==> config.mk <==
export PLATFORM = ihp-sg13g2
export DESIGN_NAME = mul4_share_arb_flat
export DESIGN_NICKNAME = d
export VERILOG_FILES = /design/src/rtl/mul4_share_arb_if.sv /design/src/rtl/mul4_share_arb.sv /design/src/flat_wrapper.sv
export SDC_FILE = /design/constraint.sdc
export NUM_CORES = 1
export LEC_CHECK = 0
export ABC_AREA = 1
export BUFFER_PORTS_ARGS = -buffer_cell sg13g2_buf_2
export CORE_MARGIN = 24
export CORE_UTILIZATION = 50
export CTS_CLUSTER_SIZE = 5
export DETAILED_ROUTE_END_ITERATION = 8
export GPL_TIMING_DRIVEN = 0
export PLACE_DENSITY_LB_ADDON = 0.2
export SLEW_MARGIN = 5
export SYNTH_ARGS = -nofsm -noshare
export SYNTH_HDL_FRONTEND = slang
export SYNTH_SLANG_ARGS = --single-unit
==> constraint.sdc <==
create_clock -name clk -period 4.19 [get_ports clk]
set_input_delay 0.2095 -clock clk [delete_from_list [all_inputs] [get_ports clk]]
set_output_delay 0.2095 -clock clk [all_outputs]
set_load 0.005 [all_outputs]
==> src/rtl/mul4_share_arb_if.sv <==
// Bundles the requester and response signals of mul4_share_arb.
// Parameters: NUM_REQ requesters, IDW-bit response tag.
// master: the client side. It drives the requests and resp_ready, and observes the rest.
// slave : the arbiter side (mul4_share_arb).
interface mul4_share_arb_if #(
  parameter int unsigned NUM_REQ = 4,
  parameter int unsigned IDW     = 3
);
  logic [NUM_REQ-1:0]   req_valid;
  logic [4*NUM_REQ-1:0] req_a;
  logic [4*NUM_REQ-1:0] req_b;
  logic [NUM_REQ-1:0]   req_ready;
  logic                 resp_valid;
  logic                 resp_ready;
  logic [7:0]           resp_p;
  logic [IDW-1:0]       resp_id;
  logic                 busy;
  logic [15:0]          op_count;

  modport master (
    output req_valid, req_a, req_b, resp_ready,
    input  req_ready, resp_valid, resp_p, resp_id, busy, op_count
  );

  modport slave (
    input  req_valid, req_a, req_b, resp_ready,
    output req_ready, resp_valid, resp_p, resp_id, busy, op_count
  );
endinterface

==> src/rtl/mul4_share_arb.sv <==
// mul4_share_arb: shares one 4x4 array multiplier among NUM_REQ valid/ready requesters.
// Ports:
//   clk  - rising-edge clock.
//   rst  - synchronous, active-high reset.
//   bus  - mul4_share_arb_if.slave. It carries the requests (valid/a/b/ready),
//          the response (valid/ready/p/id), busy, and the 16-bit op_count.
// Build option: MUL4_ARB_FIXED_PRI_EN selects fixed priority (the lowest index wins).
//   The default build uses round-robin arbitration.

// Combinational 4x4 unsigned array multiplier: shifted AND rows, summed.
module four_bitarrmul (
  input  logic [3:0] a,
  input  logic [3:0] b,
  output logic [7:0] p
);
  logic [7:0] pp [4];

  for (genvar i = 0; i < 4; i++) begin : g_pp
    assign pp[i] = {4'b0000, a & {4{b[i]}}} << i;
  end

  assign p = pp[0] + pp[1] + pp[2] + pp[3];
endmodule

module mul4_share_arb #(
  parameter int unsigned NUM_REQ = 4,
  parameter int unsigned IDW     = 3
) (
  input  logic            clk,
  input  logic            rst,
  mul4_share_arb_if.slave bus
);
  typedef enum logic [1:0] {S_IDLE, S_MUL, S_RESP} state_t;

  state_t         state_q, state_d;
  logic           any_valid;
  logic [IDW-1:0] grant_idx;
  logic [3:0]     sel_a, sel_b;
  logic [3:0]     op_a_q, op_b_q;
  logic [IDW-1:0] id_q;
  logic [7:0]     mul_p;
  logic [7:0]     resp_p_q;
  logic [IDW-1:0] resp_id_q;
  logic           resp_valid_q;
  logic [15:0]    op_count_q;
  logic           busy_q;

`ifdef MUL4_ARB_FIXED_PRI_EN
  // Fixed priority: the descending scan lets the lowest set index win.
  always_comb begin
    grant_idx = '0;
    any_valid = 1'b0;
    for (int i = NUM_REQ - 1; i >= 0; i--) begin
      if (bus.req_valid[i]) begin
        grant_idx = IDW'(i);
        any_valid = 1'b1;
      end
    end
  end
`else
  localparam int unsigned PW = (NUM_REQ > 1) ? $clog2(NUM_REQ) : 1;

  logic [PW-1:0]        rr_ptr_q, rr_ptr_d;
  logic [2*NUM_REQ-1:0] dbl_valid;
  logic [NUM_REQ-1:0]   rot_valid;
  logic [PW:0]          win_sum;

  // Rotate the valids so that rr_ptr maps to bit 0. The first set bit is then the winner.
  assign dbl_valid = {bus.req_valid, bus.req_valid};
  assign rot_valid = NUM_REQ'(dbl_valid >> rr_ptr_q);

  always_comb begin
    grant_idx = '0;
    any_valid = 1'b0;
    win_sum   = '0;
    for (int off = NUM_REQ - 1; off >= 0; off--) begin
      if (rot_valid[off]) begin
        win_sum = {1'b0, rr_ptr_q} + (PW+1)'(off);
        if (win_sum >= (PW+1)'(NUM_REQ)) begin
          win_sum = win_sum - (PW+1)'(NUM_REQ);
        end
        any_valid = 1'b1;
      end
    end
    grant_idx = IDW'(win_sum);
  end

  // After a grant, the pointer moves to the index just past the winner.
  always_comb begin
    rr_ptr_d = rr_ptr_q;
    if (state_q == S_IDLE && any_valid) begin
      if (grant_idx == IDW'(NUM_REQ - 1)) begin
        rr_ptr_d = '0;
      end else begin
        rr_ptr_d = PW'(grant_idx) + PW'(1);
      end
    end
  end

  always_ff @(posedge clk) begin
    if (rst) begin
      rr_ptr_q <= '0;
    end else begin
      rr_ptr_q <= rr_ptr_d;
    end
  end
`endif

  // Select the operands of the winning requester.
  always_comb begin
    sel_a = '0;
    sel_b = '0;
    for (int i = 0; i < NUM_REQ; i++) begin
      if (IDW'(i) == grant_idx) begin
        sel_a = bus.req_a[4*i +: 4];
        sel_b = bus.req_b[4*i +: 4];
      end
    end
  end

  four_bitarrmul u_mul (
    .a (op_a_q),
    .b (op_b_q),
    .p (mul_p)
  );

  // State register
  always_ff @(posedge clk) begin
    if (rst) begin
      state_q <= S_IDLE;
    end else begin
      state_q <= state_d;
    end
  end

  // Next-state logic
  always_comb begin
    state_d = state_q;
    case (state_q)
      S_IDLE:  if (any_valid) state_d = S_MUL;
      S_MUL:   state_d = S_RESP;
      S_RESP:  if (bus.resp_ready) state_d = S_IDLE;
      default: state_d = S_IDLE;
    endcase
  end

  // Output logic: the grant is combinational and is offered only in IDLE, outside reset.
  always_comb begin
    bus.req_ready = '0;
    if (state_q == S_IDLE && !rst && any_valid) begin
      bus.req_ready = NUM_REQ'(1) << grant_idx;
    end
  end

  // Datapath: latch the operands, register the product, and count completions.
  always_ff @(posedge clk) begin
    if (rst) begin
      op_a_q       <= '0;
      op_b_q       <= '0;
      id_q         <= '0;
      resp_p_q     <= '0;
      resp_id_q    <= '0;
      resp_valid_q <= 1'b0;
      op_count_q   <= '0;
      busy_q       <= 1'b0;
    end else begin
      busy_q <= (state_d != S_IDLE);
      case (state_q)
        S_IDLE: begin
          if (any_valid) begin
            op_a_q <= sel_a;
            op_b_q <= sel_b;
            id_q   <= grant_idx;
          end
        end
        S_MUL: begin
          resp_p_q     <= mul_p;
          resp_id_q    <= id_q;
          resp_valid_q <= 1'b1;
        end
        S_RESP: begin
          if (bus.resp_ready) begin
            resp_valid_q <= 1'b0;
            op_count_q   <= op_count_q + 16'd1;
          end
        end
        default: ;
      endcase
    end
  end

  assign bus.resp_valid = resp_valid_q;
  assign bus.resp_p     = resp_p_q;
  assign bus.resp_id    = resp_id_q;
  assign bus.busy       = busy_q;
  assign bus.op_count   = op_count_q;
endmodule

==> src/flat_wrapper.sv <==
// flat-port wrapper written by rule: the top's interface ports become plain ports
module mul4_share_arb_flat 
#(
  parameter int unsigned NUM_REQ = 4,
  parameter int unsigned IDW     = 3
)
  (clk, rst, bus_req_valid, bus_req_a, bus_req_b, bus_resp_ready, bus_req_ready, bus_resp_valid, bus_resp_p, bus_resp_id, bus_busy, bus_op_count);
  mul4_share_arb_if #(.NUM_REQ(NUM_REQ), .IDW(IDW)) bus_i ();
  input  logic clk;
  input  logic rst;
  input wire logic [$bits(bus_i.req_valid)-1:0] bus_req_valid;
  input wire logic [$bits(bus_i.req_a)-1:0] bus_req_a;
  input wire logic [$bits(bus_i.req_b)-1:0] bus_req_b;
  input wire logic [$bits(bus_i.resp_ready)-1:0] bus_resp_ready;
  output wire logic [$bits(bus_i.req_ready)-1:0] bus_req_ready;
  output wire logic [$bits(bus_i.resp_valid)-1:0] bus_resp_valid;
  output wire logic [$bits(bus_i.resp_p)-1:0] bus_resp_p;
  output wire logic [$bits(bus_i.resp_id)-1:0] bus_resp_id;
  output wire logic [$bits(bus_i.busy)-1:0] bus_busy;
  output wire logic [$bits(bus_i.op_count)-1:0] bus_op_count;
  assign bus_i.req_valid = bus_req_valid;
  assign bus_i.req_a = bus_req_a;
  assign bus_i.req_b = bus_req_b;
  assign bus_i.resp_ready = bus_resp_ready;
  assign bus_req_ready = bus_i.req_ready;
  assign bus_resp_valid = bus_i.resp_valid;
  assign bus_resp_p = bus_i.resp_p;
  assign bus_resp_id = bus_i.resp_id;
  assign bus_busy = bus_i.busy;
  assign bus_op_count = bus_i.op_count;
  mul4_share_arb #(.NUM_REQ(NUM_REQ), .IDW(IDW)) u_core (.clk(clk), .rst(rst), .bus(bus_i));
endmodule
* Word level (Yosys, flattened, before mapping)
Cells that the tools add are included.
** Word-level totals
- Output and inout port bits :: 33
- Input bits :: 39
- Word-level logic and storage cells :: 77
- Bits in registers :: 44
** Cells by class
- Bitwise gates (word level) :: 4
- Reduce and logical (&&, ||, !) cells :: 11
- Shift operators :: 2
- Equality and inequality tests :: 7
- Add/sub/neg operators :: 12
- $lt $le $gt $ge :: 4
- Muxes and demuxes :: 27
** Operator list (number)
- two-way mux 4 bit :: 9
- two-way mux 3 bit :: 8
- adder 16 x 1 -> 16 bit (second input constant) :: 1
- bitwise AND 4 bit :: 4
- >= comparator 3 bit (second input constant) :: 3
- subtractor 3 bit (second input constant) :: 3
- adder 8 x 6 -> 8 bit :: 1
- adder 8 x 7 -> 8 bit :: 1
- >> shifter 8 x 2 -> 4 bit :: 1
- adder 2 x 2 -> 3 bit (second input constant) :: 2
- adder 4 x 5 -> 6 bit :: 1
- equality test 2 x 3 -> 1 bit (first input constant) :: 2
- two-way mux 2 bit :: 3
- case mux 2 bit (3 select lines) :: 1
- AND reduction 2 bit :: 3
- two-way mux 1 bit :: 5
- nonzero test 2 bit :: 2
- << shifter 1 x 3 -> 4 bit (first input constant) :: 1
- adder 2 x 1 -> 3 bit (second input constant) :: 1
- equality test 1 x 3 -> 1 bit (first input constant) :: 1
- equality test 3 x 2 -> 1 bit (second input constant) :: 1
- >= comparator 2 x 3 -> 1 bit (second input constant) :: 1
- logical AND 1 bit :: 3
- logical NOT 3 bit :: 1
- 8 further kinds :: 8

* Depth between registers and ports, before layout
Gate-level depths: netlist of run 1.
- Depth after elaboration :: 12
- Depth in mapped cells :: 18
- Mapped depth without buffers :: 18

* Cells and area by module
A second synthesis of run 1 with hierarchy kept.
** Second synthesis, totals
- Cells, all modules :: 374
- Area total of the unflattened synthesis :: 4862.6 µm²
** Modules (own cells, without submodules)
- mul4_share_arb :: cells each 290, times used 1, seq. area each 2057.5 µm², area an instance 4060.6 µm²
- four_bitarrmul :: cells each 84, times used 1, seq. area each 0.0 µm², area an instance 801.9 µm²

* Worst setup path before layout of run 1
OpenSTA, ideal clock, no wires.
- Path type :: input port to flip-flop
- Start point :: input port bus_resp_ready
- End point :: register u_core.op_count_q[15], in the netlist u_core.bus.op_count[15]
- Path slack :: 2.650 ns
- Data required time :: 4.071 ns
- Library setup time :: 0.119 ns
- Buffers on the path :: 0
- Stages on the path :: 17
- Data arrival time :: 1.422 ns
- Cell sequence :: nand3_1 nor4_2 nand2_2 nor2b_2 nand2_2 nor2b_2 nand2_2 nor2b_2 nand2_2 nor2b_2 nand2_2 nor2b_2 nand2_2 nor2b_2 nand2_2 nand2_2 nor2_2
** RTL lines
- start, declared :: line flat_wrapper.sv:14 : input wire logic [$bits(bus_i.resp_ready)-1:0] bus_resp_ready;
- end signal, assigned :: line mul4_share_arb.sv:184 : op_count_q <= op_count_q + 16'd1;
- end, declared :: line mul4_share_arb.sv:45 : logic [15:0] op_count_q;

* Final worst setup path of run 1
- Start point :: register u_core.rr_ptr_q[0]
- End point :: output port bus_req_ready[2]
** On the way
- Longest elaborated chain between the ends :: 9
- Elaborated cells on any way between the ends :: 27
- Classes of those cells :: add/sub (7); order compare (4); shift (2); mux (13); reduce/logical (1)
** Ends and longest elaborated chain
- start, declared :: line mul4_share_arb.sv:63 : logic [PW-1:0] rr_ptr_q, rr_ptr_d;
- start signal, assigned :: line mul4_share_arb.sv:104 : rr_ptr_q <= rr_ptr_d;
- adder 2 x 2 -> 3 bit :: line mul4_share_arb.sv:78 : win_sum = {1'b0, rr_ptr_q} + (PW+1)'(off);
- subtractor 3 bit / >= comparator 3 bit (equally long branches) :: line mul4_share_arb.sv:80, mul4_share_arb.sv:79
- two-way mux 3 bit :: line mul4_share_arb.sv:79 : if (win_sum >= (PW+1)'(NUM_REQ)) begin
- two-way mux 3 bit (4 in series) :: line mul4_share_arb.sv:77 : if (rot_valid[off]) begin
- << shifter 1 x 3 -> 4 bit :: line mul4_share_arb.sv:151 : bus.req_ready = NUM_REQ'(1) << grant_idx;
- two-way mux 4 bit * :: line mul4_share_arb.sv:150 : if (state_q == S_IDLE && !rst && any_valid) begin
- end, declared :: line flat_wrapper.sv:15 : output wire logic [$bits(bus_i.req_ready)-1:0] bus_req_ready;
Mark *: on every way between the ends. The rest lies on a longest branch, timed or not.

==> results of run 1 <==
worst max-delay path, cell delays in order (launching register included):
cell      delay [ns]
dfrbpq_1        0.19
buf_4           0.09
buf_1           0.14
inv_1           0.08
o21ai_1         0.16
nand2_1         0.08
o21ai_1         0.08
nand2_1         0.07
nand2_1         0.06
nor2b_1         0.04
a21oi_1         0.12
inv_1           0.13
nor2_2          0.12
buf_1           0.18
inv_1           0.06
nor2_1          0.07
buf_2           0.09
how the worst max path moves through the flow:
| stage | depth (start not counted) | start | slack (ns) | to |
|---|---|---|---|---|
| after floorplan | 17 | bus_resp_ready | 2.65 | u_core.bus.op_count[15] |
| after global placement | 18 | bus_resp_ready | 2.43 | u_core.bus.op_count[15] |
| after detailed placement | 16 | u_core.rr_ptr_q[0] | 2.27 | bus_req_ready[2] |
| after CTS | 16 | u_core.rr_ptr_q[0] | 2.00 | bus_req_ready[2] |
| after global routing | 16 | u_core.rr_ptr_q[0] | 1.74 | bus_req_ready[2] |
| final | 16 | u_core.rr_ptr_q[0] | 2.01 | bus_req_ready[2] |
cells by family after synthesis:
group           after synthesis
other cells                   2
simple gates                156
compound gates               72
flops                        42
xor+xnor                     13
buf+inv                      48
flip-flops by register name, summed over array words and instances, names as in the netlist:
name	cells
u_core.bus.busy	1
u_core.bus.op_count	16
u_core.bus.resp_id	2
u_core.bus.resp_p	8
u_core.bus.resp_valid	1
u_core.id_q	2
u_core.op_a_q	4
u_core.op_b_q	4
u_core.rr_ptr_q	2
u_core.state_q	2
report_power, final:
part	internal (µW)	switching [µW]	total, µW
clock network	83.3	93.6	177
logic	190	297	488
registers	645	42.2	687
total	919	433	1350
through the flow:
step                      cell area [µm²]  hold slack [ns]  power [µW]    util
after floorplan                      4892           0.2676        1025       -
after global placement               5518           0.2918        1148  0.6367
after detailed placement             5590           0.2982        1179  0.6451
after CTS                            5753           0.1776        1357  0.6639
after global routing                 5753           0.1830        1443  0.6639
final                                5753           0.1874        1352  0.6639
area by class of cell:
| type | count | area share |
|---|---|---|
| inverters | 39 | 0.03784 |
| flip-flops and latches | 42 | 0.3576 |
| clock inverters | 6 | 0.005676 |
| tie cells | 43 | 0.05424 |
| clock buffers | 9 | 0.02271 |
| multi-input cells | 241 | 0.3866 |
| plain buffers | 9 | 0.01388 |
| repair buffers | 79 | 0.1214 |
cell usage after synthesis:
library cell / n / area, µm²
nand2_1: 47 / 341.1
o21ai_1: 24 / 217.7
dfrbpq_1: 42 / 2058
nand2_2: 8 / 87.09
nor2b_1: 18 / 163.3
nor3_1: 19 / 172.4
nand3b_1: 3 / 38.10
nor2b_2: 6 / 76.20
buf_1: 7 / 50.80
nor4_2: 1 / 21.77
nor2_2: 4 / 43.55
xnor2_1: 9 / 130.6
xor2_1: 4 / 58.06
inv_4: 1 / 10.89
buf_4: 2 / 29.03
and2_1: 1 / 9.072
nand2b_1: 1 / 9.072
or3_1: 1 / 12.70
a21oi_1: 40 / 362.9
nor2_1: 37 / 268.5
tielo: 1 / 7.258
a221oi_1: 8 / 116.1
tiehi: 1 / 7.258
nand3_1: 9 / 81.65
and4_1: 1 / 14.52
inv_1: 38 / 206.8
per-layer routing:
| layer | vias to the layer above | track usage |
|---|---|---|
| Metal3 | 22 | 0.1079 |
| Metal2 | 1006 | 0.1543 |
| Metal4 | 0 | 0 |
| Metal5 | - | 0 |
| Metal1 | 1347 | - |
==> impl_metrics.ini, run 1 <==
[timing]
relSlewSlack = 0.9139
period_share = 0.5197
slew_violations = 0
maxClockFrequency_mhz = 459.2
worst_slack_ns = 2.013
drv_fanout = 0
finalCriticalPeriod_ns = 2.178
rsz0062_at_grt = false
hold_viol = 0
fin_skew_ns = 0.005589
finalSetupViolations = 0
worst_pin_slew_ns = 0.2160
timing.setup.tns_ns = 0

[routing]
top_layer = Metal4
vias_per_cell = 5.075
wl_metal2_um = 5038
ant_nets = 0
drtPass1Iterations = 4
wl_per_cell_um = 20.48
wl_metal4_um = 97
drt_iter0_drc = 143
drc = 0
wl_metal3_um = 4450
via_count = 2375
drt_wl_total_um = 9586

[synth]
synth_cell_types = 26
synth_compound_area_frac = 0.1517
synth_seq_cells = 42
synth_mux_area_frac = 0
synth_comb_area_leader = simple AND/OR/NAND/NOR gates
syn_area_per_cell_um2 = 13.80
seq_area_frac_synth = 0.4479
synth-simple-area-share = 0.2915
yosysWarnings = 1
synth-xor-area-share = 0.04107
syn-instance-count = 333
syn_area_mm2 = 0.004594

[run]
maxCapViolations = 0

[setup_path]
cp_data_required_time_ns = 3.98
cp_max_fo = 8
critPathLaunchType = flop
regToRegEndpoint = u_core.op_b_q[2]
rr_startpoint = u_core.rr_ptr_q[0]
cp-end-kind = output port
crit_type = flop to output port
r2r_cells = 15
ff2ff_setup_slack_ns = 2.29
crit_arrival_ns = 1.97

[global_route]
gr-total-overflow = 0
antenna_found_initial = 0
first_global_vias = 2428
grt_pass1_wl_um = 14670
grt_max_degree = 9
track_usage = 0.06425

[min_path]
hold_end = u_core.bus.resp_p[0]
worstHoldPathCells = 2
worstHoldStart = rst
hp-class = input port to flop

[placement]
place_inst = 453
post-dp-hpwl_um = 8012
gp_congestion = 0.5711
numPortBuffers = 69
dpl_worst_slack_ns = 2.265

[finish]
final_nets = 503
finalNonFillerCells = 468
multi_input_area_mm2 = 0.002224
num-fill-cells = 463
seq_area_mm2 = 0.002058
antenna_cells = 0
final_common_cell = buf_2
area_delta_synth_final_pct = 25.24
drive_gt1_frac = 0.2137
final_cell_mix = buf_2, nand2_1, inv_1

[clocking]
cts_tree = done
clock_latency_ns = 0.22
clockRootBuffer = buf_4
path_clk_slew_ns = 0.05
ctsResizeCount = 0
cts_buffer_depth = 2
cts_buffers = 9
postCtsSetupRepairBufs = 0
holdBufCountCts = 0
cts_sinks = 42
cts-htree-levels = 3

[die]
io_pins = 72
die_y_um = 143.9
rows = 24
taps = 0
start_util = 0.5302
die_area_mm2 = 0.02069
design.core.area_mm2 = 0.008666
die_x_um = 143.9

[pwr]
powerDensity_mw_per_mm2 = 235.0
leakage_uw = 0.2060
peakVddDrop_mv = 5.500

[run_status]
status = completed
(Power assumes the default switching activity.)
==> run 2, diff against run 1 <==
ABC_AREA = 0   (was 1)
clock period = 1.85 ns   (was 4.19 ns; I/O delays follow)
==> impl_metrics.ini, run 2 <==
[run_status]
status = completed

[setup_path]
cp_data_required_time_ns = 1.96
crit_start = u_core.op_b_q[1]
ff2ff_setup_slack_ns = 0.17
crit_arrival_ns = 1.79
rr_startpoint = u_core.op_b_q[1]
cp_max_fo = 8
cp-end-kind = flop
crit_type = flop to flop
critPathLaunchType = flop

[global_route]
grt_pass1_wl_um = 16860
antenna_found_initial = 0
track_usage = 0.06932
first_global_vias = 2617
gr-total-overflow = 0
grt_max_degree = 9

[die]
die_area_mm2 = 0.02183
die_x_um = 147.8
io_pins = 72
taps = 0
rows = 25
start_util = 0.5299
die_y_um = 147.8
design.core.area_mm2 = 0.009390

[timing]
fin_skew_ns = 0.003099
slew_violations = 0
finalSetupViolations = 0
finalCriticalPeriod_ns = 1.680
timing.setup.tns_ns = 0
drv_fanout = 0
rsz0062_at_grt = false
hold_viol = 0
worst_pin_slew_ns = 0.3313
worst_slack_ns = 0.1701
maxClockFrequency_mhz = 595.3
period_share = 0.9080
relSlewSlack = 0.8679

[synth]
syn_area_mm2 = 0.004975
synth_seq_cells = 42
ys.flop_type = dfrbpq_1
syn-instance-count = 321
syn_area_per_cell_um2 = 15.50
yosysWarnings = 1
synth_cell_types = 38
yosysMostFrequentCell = nor2_1
ys_top_cells_by_area = dfrbpq_1, nor2_1, mux4_1
synth_commonest_cells = nor2_1, dfrbpq_1, nand2_1, a21oi_1
yosys.area.top_type_share = 0.4136
yosys.area.top_type = dfrbpq_1
seq_area_frac_synth = 0.4136

[placement]
dpl_worst_slack_ns = 0.2049
post-dp-hpwl_um = 9056
gp_congestion = 0.5800
numPortBuffers = 69

[routing]
wl_per_cell_um = 23.11
drtPass1Iterations = 4
drc = 0
via_count = 2550
drt_wl_total_um = 10700
drt_iter0_drc = 153
ant_nets = 0
vias_per_cell = 5.508

[clocking]
cts_tree = done
postCtsSetupRepairBufs = 0
clockRootBuffer = buf_4
holdBufCountCts = 0
path_clk_slew_ns = 0.04
cts_buffer_depth = 2
ctsResizeCount = 0
cts_buffers = 9
cts_sinks = 42
cts-htree-levels = 3
clock_latency_ns = 0.23

[pwr]
peakVddDrop_mv = 9.274
power_uw = 2212
leakage_uw = 0.2252
powerDensity_mw_per_mm2 = 357.4

[finish]
final_cell_mix = buf_2, nor2_1, nand2_1, dfrbpq_1, tiehi
drive_gt1_frac = 0.2138
antenna_cells = 0
area_delta_synth_final_pct = 24.40
largest_reg_flops = 16
final_nets = 498
num-fill-cells = 505
final_common_cell = buf_2

[min_path]
hp-class = input port to flop
worstHoldStart = bus_resp_ready

[run]
maxCapViolations = 0
==> run 2: cell count changes in the layout (fill, tap and decap cells not counted), moves of 10 or more <==
cell,change
nor2b_1,-11
xor2_1,+10
a21oi_1,-16
buf_1,+10
o21ai_1,-10
nor3_1,-12
inv_1,-24
==> run 2: cell type report <==
cell class	instances	area [µm²]	share of cell area
Clock buffer	9	130.6	0.02111
Sequential cell	42	2058	0.3325
Clock inverter	6	32.66	0.005277
Buffer	22	226.8	0.03665
Timing Repair Buffer	86	753.0	0.1217
Inverter	14	76.20	0.01231
Tie cell	43	312.1	0.05043
Multi-Input combinational cell	241	2600	0.4201
==> run 2: worst max-delay path, cell delays in order (launching register included) <==
cell and delay (ns):
dfrbpq_1 0.22, buf_8 0.10, buf_1 0.13, nand3b_1 0.07, o21ai_1 0.07, nor4_2 0.32
mux2_2 0.26, a22oi_1 0.10, a21oi_2 0.09, xor2_1 0.11, a21oi_1 0.08
==> run 2: final timing paths <==
path | end | cells after the start
worst max-delay path | u_core.bus.resp_p[6] | 10
worst min-delay path | u_core.state_q[1] | 3
worst max register to register | u_core.bus.resp_p[6] | 10
worst min register to register | u_core.bus.resp_p[3] | 2
==> run 2: power breakdown <==
group,switching (µW),total (µW),internal [µW]
Clock,206,394,188
Sequential,34.6,1340,1300
Combinational,244,479,235
Total,485,2210,1730
==> run 2: per-layer routing <==
layer   GRT usage  wire length (µm)  vias to the layer above
Metal1          -                 -                     1367
Metal2     0.1682              5380                     1125
Metal3     0.1149              5034                       58
Metal4          0               286                        0
Metal5          0                 0                        -
==> run 2: metrics by stage <==
stage | utilization | cells | hold WS (ns) | instance area [µm²]
3_5_place_dp | 0.6414 | 448 | 0.2887 | 6022
5_1_grt | 0.6591 | 463 | 0.07881 | 6189
6_report | 0.6591 | 463 | 0.09314 | 6189
4_1_cts | 0.6587 | 463 | 0.08307 | 6185
2_1_floorplan | - | 362 | 0.2476 | 5273
3_3_place_gp | 0.6282 | 431 | 0.2827 | 5899
==> run 2: cell families (layout without fill, tap and decap cells) <==
| kind of cell | Yosys count | count (layout) | share of synthesized area |
|---|---|---|---|
| flip-flops | 42 | 42 | 0.4136 |
| AND/OR/NAND/NOR | 149 | 149 | 0.2597 |
| multiplexers | 12 | 12 | 0.07622 |
| AO/OA/AOI/OAI | 54 | 54 | 0.1108 |
| XOR/XNOR | 26 | 26 | 0.07586 |
| other | 2 | 43 | 0.002918 |
| buffers and inverters | 36 | 137 | 0.06091 |
==> run 3, diff against run 2 <==
ABC_AREA = 1   (was 0)
CELL_PAD_IN_SITES_DETAIL_PLACEMENT = 0   (was default)
CELL_PAD_IN_SITES_GLOBAL_PLACEMENT = 2   (was default)
CORE_UTILIZATION = 30   (was 50)
SETUP_SLACK_MARGIN = 0.2   (was default)
==> impl_metrics.ini, run 3 (synthesized netlist as in run 1, its figures left out) <==
[placement]
gp_congestion = 0.5200
post-dp-hpwl_um = 8506
numPortBuffers = 69
place_inst = 453

[clocking]
cts_sinks = 42
clockRootBuffer = buf_4
clock_latency_ns = 0.23
cts_buffers = 9
cts_tree = done
holdBufCountCts = 0
cts-htree-levels = 3
path_clk_slew_ns = 0.05
cts_buffer_depth = 2

[finish]
final_common_cell = buf_2
final_cell_mix = buf_2, buf_1, tiehi
final_nets = 574
drive_gt1_frac = 0.2931
largest_reg_flops = 16
fin_util = 0.4420
antenna_cells = 0
finalNonFillerCells = 539
area_delta_synth_final_pct = 43.56

[timing]
period_share = 0.9109
timing.setup.tns_ns = 0
drv_fanout = 0
rsz0062_at_grt = true
worst_pin_slew_ns = 0.2348
hold_viol = 0
relSlewSlack = 0.9064
finalCriticalPeriod_ns = 1.685
finalSetupViolations = 0
fin_skew_ns = 0.004291
whs_ns = 0.07140
maxClockFrequency_mhz = 593.4
slew_violations = 0

[setup_path]
cp_max_fo = 8
critPathTopFamily = simple AND/OR/NAND/NOR gates
cp_data_required_time_ns = 1.76
crit_arrival_ns = 1.59
rr_startpoint = u_core.state_q[0]
slowest_stage = dfrbpq_2
path_cells = buf_8 -> buf_16 -> o21ai_1 -> nand2_1 -> o21ai_1 -> nand3b_1 -> nand3_1 -> nand2_1 -> nand2_2 -> buf_8 -> nor2_2 -> inv_2 -> nor2_2 -> buf_2
ff2ff_setup_slack_ns = 0.18
critPathLaunchType = flop
regToRegEndpoint = u_core.bus.op_count[2]
cp-end-kind = output port
cp_slowest_stage_delay_ns = 0.19
crit_type = flop to output port
critPathBufInv = 5
r2r_cells = 20

[pwr]
leakage_uw = 0.5424
peakVddDrop_mv = 11.66
powerDensity_mw_per_mm2 = 559.1

[routing]
ant_nets = 0
wl_per_cell_um = 20.56
drt_iter0_drc = 82
wl_metal2_um = 5934
drtPass1Iterations = 5
drt_wl_total_um = 11080
wl_metal4_um = 163
via_count = 2638
vias_per_cell = 4.894
wl_metal3_um = 4983
drc = 0

[global_route]
grt_pass1_wl_um = 16380
antenna_found_initial = 0
first_global_vias = 2659
gr-total-overflow = 0
grt_max_degree = 9
track_usage = 0.04953

[min_path]
worstHoldStart = bus_resp_ready
hp-class = input port to flop
hold_end = u_core.bus.op_count[0]
worstHoldPathCells = 3

[die]
taps = 0
design.core.area_mm2 = 0.01492
die_y_um = 171.7
die_area_mm2 = 0.02950
rows = 32
die_x_um = 171.7
io_pins = 72
start_util = 0.3079

[run]
maxCapViolations = 0

[run_status]
status = completed
==> run 3: cell types whose count changed in the layout (fill, tap and decap cells not counted), moves of 9 or more <==
cell	delta
nor2_1	-15
nand2_2	+17
o21ai_1	+10
buf_1	+48
nor2_2	+11
xor2_1	-10
a21oi_1	+10
nor2b_2	+9
inv_1	+16
==> run 3: worst register-to-register path, delay by kind of cell (launching register included) <==
family | cells | stage delay (ns)
flip-flops | 1 | 0.20
buffers and inverters | 16 | 1.01
AND/OR/NAND/NOR | 4 | 0.33
==> run 3: worst max path at each step <==
stage | startpoint | to | cells after the start
6_report | u_core.rr_ptr_q[0] | bus_req_ready[0] | 14
5_1_grt | u_core.rr_ptr_q[0] | bus_req_ready[0] | 14
4_1_cts | u_core.rr_ptr_q[0] | u_core.op_b_q[0] | 17
3_5_place_dp | u_core.rr_ptr_q[0] | u_core.op_b_q[1] | 16
3_3_place_gp | u_core.rr_ptr_q[0] | u_core.op_b_q[1] | 15
2_1_floorplan | u_core.state_q[0] | u_core.bus.op_count[15] | 18
==> run 3: final cells by class <==
cell class                 count  area [µm²]
fill                         981        8326
multi-input combinational    241        2362
sequential                    42        2068
timing repair buffer         150        1354
tie                           43       312.1
inverter                      39       246.8
clock buffer                   9       130.6
buffer                         9       88.91
clock inverter                 6       32.66
==> run 3: power breakdown <==
part | total (µW) | switching [µW] | internal (µW)
clock | 408 | 219 | 189
combinational | 1710 | 861 | 853
sequential | 1570 | 96.4 | 1470
==> run 3: metal layers <==
metal,GRT usage,part of all wire,vias up
Metal1,-,-,1491
Metal2,0.1193,0.54,1113
Metal3,0.08277,0.45,34
Metal4,0,0.015,0
Metal5,0,0,-
==> run 3: repair_timing <==
| item | 4_1_cts | 5_1_grt |
|---|---|---|
| gates resized for setup | 18 | 51 |
| pin swaps | 7 | 27 |
| setup buffers | 40 | 31 |
| setup endpoints to repair | 16 | 27 |
==> run 3: through the flow <==
stage / cell area [µm²] / total power, µW / worst slack, ns
2_1_floorplan: 4892 / 2320 / 0.3159
3_3_place_gp: 5518 / 2666 / 0.09848
3_5_place_dp: 5590 / 2708 / -0.06739
4_1_cts: 6127 / 3321 / 0.1978
5_1_grt: 6595 / 3940 / 0.02138
6_report: 6595 / 3688 / 0.1648
